## config.mk

```make
export PLATFORM = asap7
export DESIGN_NAME = conv_col_stream_core
export DESIGN_NICKNAME = d
export VERILOG_FILES = /design/src/rtl/conv_col_stream_core.sv
export SDC_FILE = /design/constraint.sdc
export NUM_CORES = 2
export LEC_CHECK = 0
export ABC_AREA = 0
export BUFFER_PORTS_ARGS = -buffer_cell BUFx2_ASAP7_75t_R
export CORE_ASPECT_RATIO = 0.75
export CORE_MARGIN = 1
export CORE_UTILIZATION = 30
export CORNER = TC
export CTS_CLUSTER_SIZE = 10
export DETAILED_ROUTE_END_ITERATION = 7
export MAX_ROUTING_LAYER = M5
export SETUP_SLACK_MARGIN = 20.0
export SYNTH_ARGS = -nofsm -noshare
export SYNTH_HDL_FRONTEND = slang
export SYNTH_SLANG_ARGS = --single-unit
```

## constraint.sdc

```tcl
# times in ps, capacitances in fF
create_clock -name clk -period 1320 [get_ports clk]
set_clock_uncertainty 15 [all_clocks]
set_input_delay 132 -clock clk [delete_from_list [all_inputs] [get_ports clk]]
set_output_delay 132 -clock clk [all_outputs]
set_load 2 [all_outputs]
```

## src/rtl/conv_col_stream_core.sv

```systemverilog
// rtl/conv_col_stream_core.sv - column-streamed KxK convolution core
// Accumulates K kernel/pixel column beats into N_OUT vertical window sums.
module conv_col_stream_core #(
   parameter int WIDTH  = 8,
   parameter int ROWS   = 8,
   parameter int K      = 3,
   parameter int STRIDE = 1,
   parameter int ACC_W  = 2*WIDTH + $clog2(K*K)
) (
   input  logic                                     clk,
   input  logic                                     rstn,
   input  logic                                     en,
   input  logic                                     i_valid,
   output logic                                     i_ready,
   input  logic [ROWS*WIDTH-1:0]                    i_r,
   input  logic [K*WIDTH-1:0]                       i_f,
   output logic                                     o_valid,
   input  logic                                     o_ready,
   output logic [((ROWS-K)/STRIDE+1)*ACC_W-1:0]     o_sum,
   output logic [$clog2(K):0]                       o_col
);

   localparam int N_OUT = (ROWS - K) / STRIDE + 1;
   localparam int COL_W = $clog2(K) + 1;
   localparam logic [COL_W-1:0] LAST_COL = COL_W'(K - 1);

   logic [2*WIDTH-1:0]     w_prod [N_OUT][K];
   logic [ACC_W-1:0]       w_part [N_OUT];
   logic                   w_acc;
   logic                   w_last;
   logic                   w_ohs;

   logic [COL_W-1:0]       r_col;
   logic [ACC_W-1:0]       r_acc [N_OUT];
   logic [N_OUT*ACC_W-1:0] r_sum;
   logic                   r_valid;

   // Operands zero-extended so the product keeps its full 2*WIDTH bits.
   for (genvar gj = 0; gj < N_OUT; gj++) begin : g_row
      for (genvar gk = 0; gk < K; gk++) begin : g_tap
         assign w_prod[gj][gk] = {{WIDTH{1'b0}}, i_f[gk*WIDTH +: WIDTH]}
                               * {{WIDTH{1'b0}}, i_r[(gj*STRIDE+gk)*WIDTH +: WIDTH]};
      end
   end

   always_comb begin
      for (int j = 0; j < N_OUT; j++) begin
         w_part[j] = '0;
         for (int k = 0; k < K; k++) begin
            w_part[j] = w_part[j] + ACC_W'(w_prod[j][k]);
         end
      end
   end

   assign i_ready = !r_valid | o_ready;
   assign w_acc   = en & i_valid & i_ready;
   assign w_last  = (r_col == LAST_COL);
   assign w_ohs   = en & r_valid & o_ready;

   always_ff @(posedge clk) begin
      if (!rstn) begin
         r_col   <= '0;
         r_sum   <= '0;
         r_valid <= 1'b0;
         for (int j = 0; j < N_OUT; j++) begin
            r_acc[j] <= '0;
         end
      end else begin
         if (w_acc) begin
            r_col <= w_last ? '0 : r_col + COL_W'(1);
            // Column 0 overwrites the accumulator, so no clear cycle is needed.
            for (int j = 0; j < N_OUT; j++) begin
               r_acc[j] <= (r_col == '0) ? w_part[j] : r_acc[j] + w_part[j];
               if (w_last) begin
                  r_sum[j*ACC_W +: ACC_W] <= r_acc[j] + w_part[j];
               end
            end
         end
         if (w_acc && w_last) begin
            r_valid <= 1'b1;
         end else if (w_ohs) begin
            r_valid <= 1'b0;
         end
      end
   end

   assign o_valid = r_valid;
   assign o_sum   = r_sum;
   assign o_col   = r_col;

endmodule
```

==> metrics.yaml <==
synth:
  synth.distinct_cells: 42
  synth.ff_latch_count: 244
  syn_area_um2: 833
  dominantRegCellSynth: "DFFHQNx1"
  seq_area_frac_synth_pct: 8.54
  synth_warnings: 2
  synthesis.area_per_instance_um2: 0.109
  async_flop_share_pct: 0
  synth_top_area_cell: "FAx1"
  syn-instance-count: 7608
  syn-num-nets: 8615
  synth_top_area_share_pct: 22.4
  synthTopCellsByArea: "FAx1, AND2x2, XNOR2x2, INVx1, DFFHQNx1"
setup_path:
  timing.rr.start: "r_acc[0][60]"
  crit_cells: 33
  crit_family: "adder cells"
  startpoint: "i_f[2]"
  slowest_delay_ps: 73
  critical_path_class: "input pin to flip-flop"
  slowest_stage: "FAx1"
  arrival_ps: 1318
  crit_end: "r_acc[0][116]"
  cp-end-kind: "flip-flop"
  crit_buf_inv: 10
  cp_max_fo: 26
  cp-start-kind: "input pin"
  reg2reg_to: "o_sum[78]"
  ff2ff_path_depth: 23
  critPathMostFrequentCell: "FAx1"
  worstPathRequired_ps: 1382
  r2r_slack_ps: 534
die:
  coreArea_um2: 2760
  row_count: 168
  die_h_um: 47.6
  dieWidth_um: 62.8
  start_util_pct: 30.2
  ios: 218
  die_area_um2: 2990
clocking:
  ctsResizeCount: 0
  cts_tree: "done"
  htreeDepth: 1
  cts_buffers: 28
  cts.sinks: 244
  clkLatencyLatePin_ps: 97
  clk_path_buf_depth: 3
  ctsHoldBuffers: 0
  cts.clk_slew.worst_paths_ps: 12
  clockRootBuffer: "BUFx16f"
route:
  wl_per_cell_um: 2.84
  viasPerCell: 7.56
  wirelength_um: 23200
  drc: 0
  vias: 61800
  drt_iter0_markers: 1473
  ant_nets: 0
  dr.pass1.iters: 4
finish:
  n_antenna_cell: 0
  final_util_pct: 31.6
  finalNetCount: 8683
  area_growth_pct: 4.53
  num-fill-cells: 12600
  drive_gt1_share_pct: 40.9
worst_hold_path:
  hp-class: "flip-flop to flip-flop"
timing:
  maxSlewHeadroom_pct: 11.4
  setup_viol: 0
  hold_viol: 0
  max_freq_mhz: 796
  worst_pin_slew_ps: 284
  drv_slew: 0
  rsz0062_at_grt: "no"
  period_share_pct: 95.2
  fin_crit_ps: 1256
place:
  place.gp.congestion: 0.701
  portBuffers: 217
  dp_hpwl_um: 19300
grt:
  grt.total_usage_pct: 12.0
  grt_pass1_vias: 57500
  grt_pass1_wl_um: 34400
  grt-ovfl-total: 0
  grt_max_degree: 83
run_status:
  run_status: "finished clean"
job:
  drv_cap: 0
-- flip-flops by register name, indices dropped and copies added (netlist names) --
| signal | count |
|---|---|
| o_col | 3 |
| o_sum | 120 |
| o_valid | 1 |
| r_acc | 120 |
-- per-stage QoR --
stage	setup TNS (ps)	instance area [um2]	hold slack [ps]	std cells	setup WS, ps
floorplan	0	833	41.4	7608	20.3
global placement	-185	857	43.4	8148	-39.3
detailed placement	-212	857	44.7	8148	-45.7
CTS	0	870	45.7	8179	44.9
global route	0	870	46.2	8183	33.8
finish	0	870	45.3	8183	63.5
-- worst register-to-register path: cells and delay by family, from the launching register on --
kind            cells  stage delay [ps]
fa+ha+maj          14              466
compound gates      3               97
buf+inv             4               77
flops               1               65
xor+xnor            1               36
simple gates        1               17
-- cells by family (layout without fill, tap and decap cells) --
kind of cell,count (synthesis),after routing,synth area share (%)
XOR/XNOR,801,801,15.4
adder cells (fa/ha/maj),1125,1125,25.7
flip-flops,244,244,8.54
buffers and inverters,2320,2389,13.7
AO/OA/AOI/OAI,913,913,13.1
AND/OR/NAND/NOR,2205,2205,23.5
-- worst min-delay path by stage --
stage	from	depth (start not counted)	slack, ps	end
final	r_acc[0][19]	1	45	r_acc[0][19]
after global routing	r_acc[0][19]	1	46	r_acc[0][19]
after CTS	r_acc[0][19]	1	46	r_acc[0][19]
after detailed placement	r_acc[0][23]	1	45	r_acc[0][23]
after global placement	r_acc[0][23]	1	43	r_acc[0][23]
after floorplan	r_acc[0][23]	1	41	r_acc[0][23]
-- synth_stat cells, types with 161 or more instances --
library cell and instances:
XNOR2x2 599, NAND2x1 352, BUFx2 441, AND2x2 1144
OA211x2 161, MAJx2 211, AND3x1 269, FAx1 914
AO21x1 196, DFFHQNx1 244, INVx1 1877, XOR2x2 196
-- cell type report --
type / count / area, um2 / share of cell area [%]
Sequential cell: 244 / 71.2 / 8.17
Inverter: 1877 / 82.1 / 9.43
Clock buffer: 31 / 12.8 / 1.48
Tap cell: 506 / 14.8 / 1.70
Timing Repair Buffer: 481 / 42.5 / 4.88
Multi-Input combinational cell: 5044 / 647 / 74.3
-- per-layer routing --
layer	wire length, um	up-vias	global-route usage, %
M6	0	0	-
M5	803	0	1.92
M4	2870	325	2.62
M2	8340	36200	21.8
M7	0	-	-
M3	11200	4131	18.5
M1	-	21100	-
-- what timing repair did --
item,CTS,global route
setup buffers,0,4
endpoints found under the setup margin,0,6
hold endpoints to repair,0,0
-- placed cells by master (no fill, tap or decap), drive strengths merged, types with 25 or more instances in the layout --
cell type  Yosys  final
OR3           81     81
MAJ          211    211
AND3         269    269
OAI22         42     42
OA21         145    145
AOI21         57     57
BUF          443    512
DFFHQN       244    244
AND4          94     94
NOR2         146    146
NAND2        352    352
AO21         196    196
AO32          40     40
AO22          46     46
OA22          26     26
XNOR2        605    605
INV         1877   1877
OAI21         67     67
AO222         25     25
FA           914    914
AND2        1144   1144
AO221         39     39
OR2           86     86
OA211        161    161
XOR2         196    196
Power is left out: the tool's default activity adds up to more than one toggle a clock period on the data nets, which glitch-free logic cannot reach.
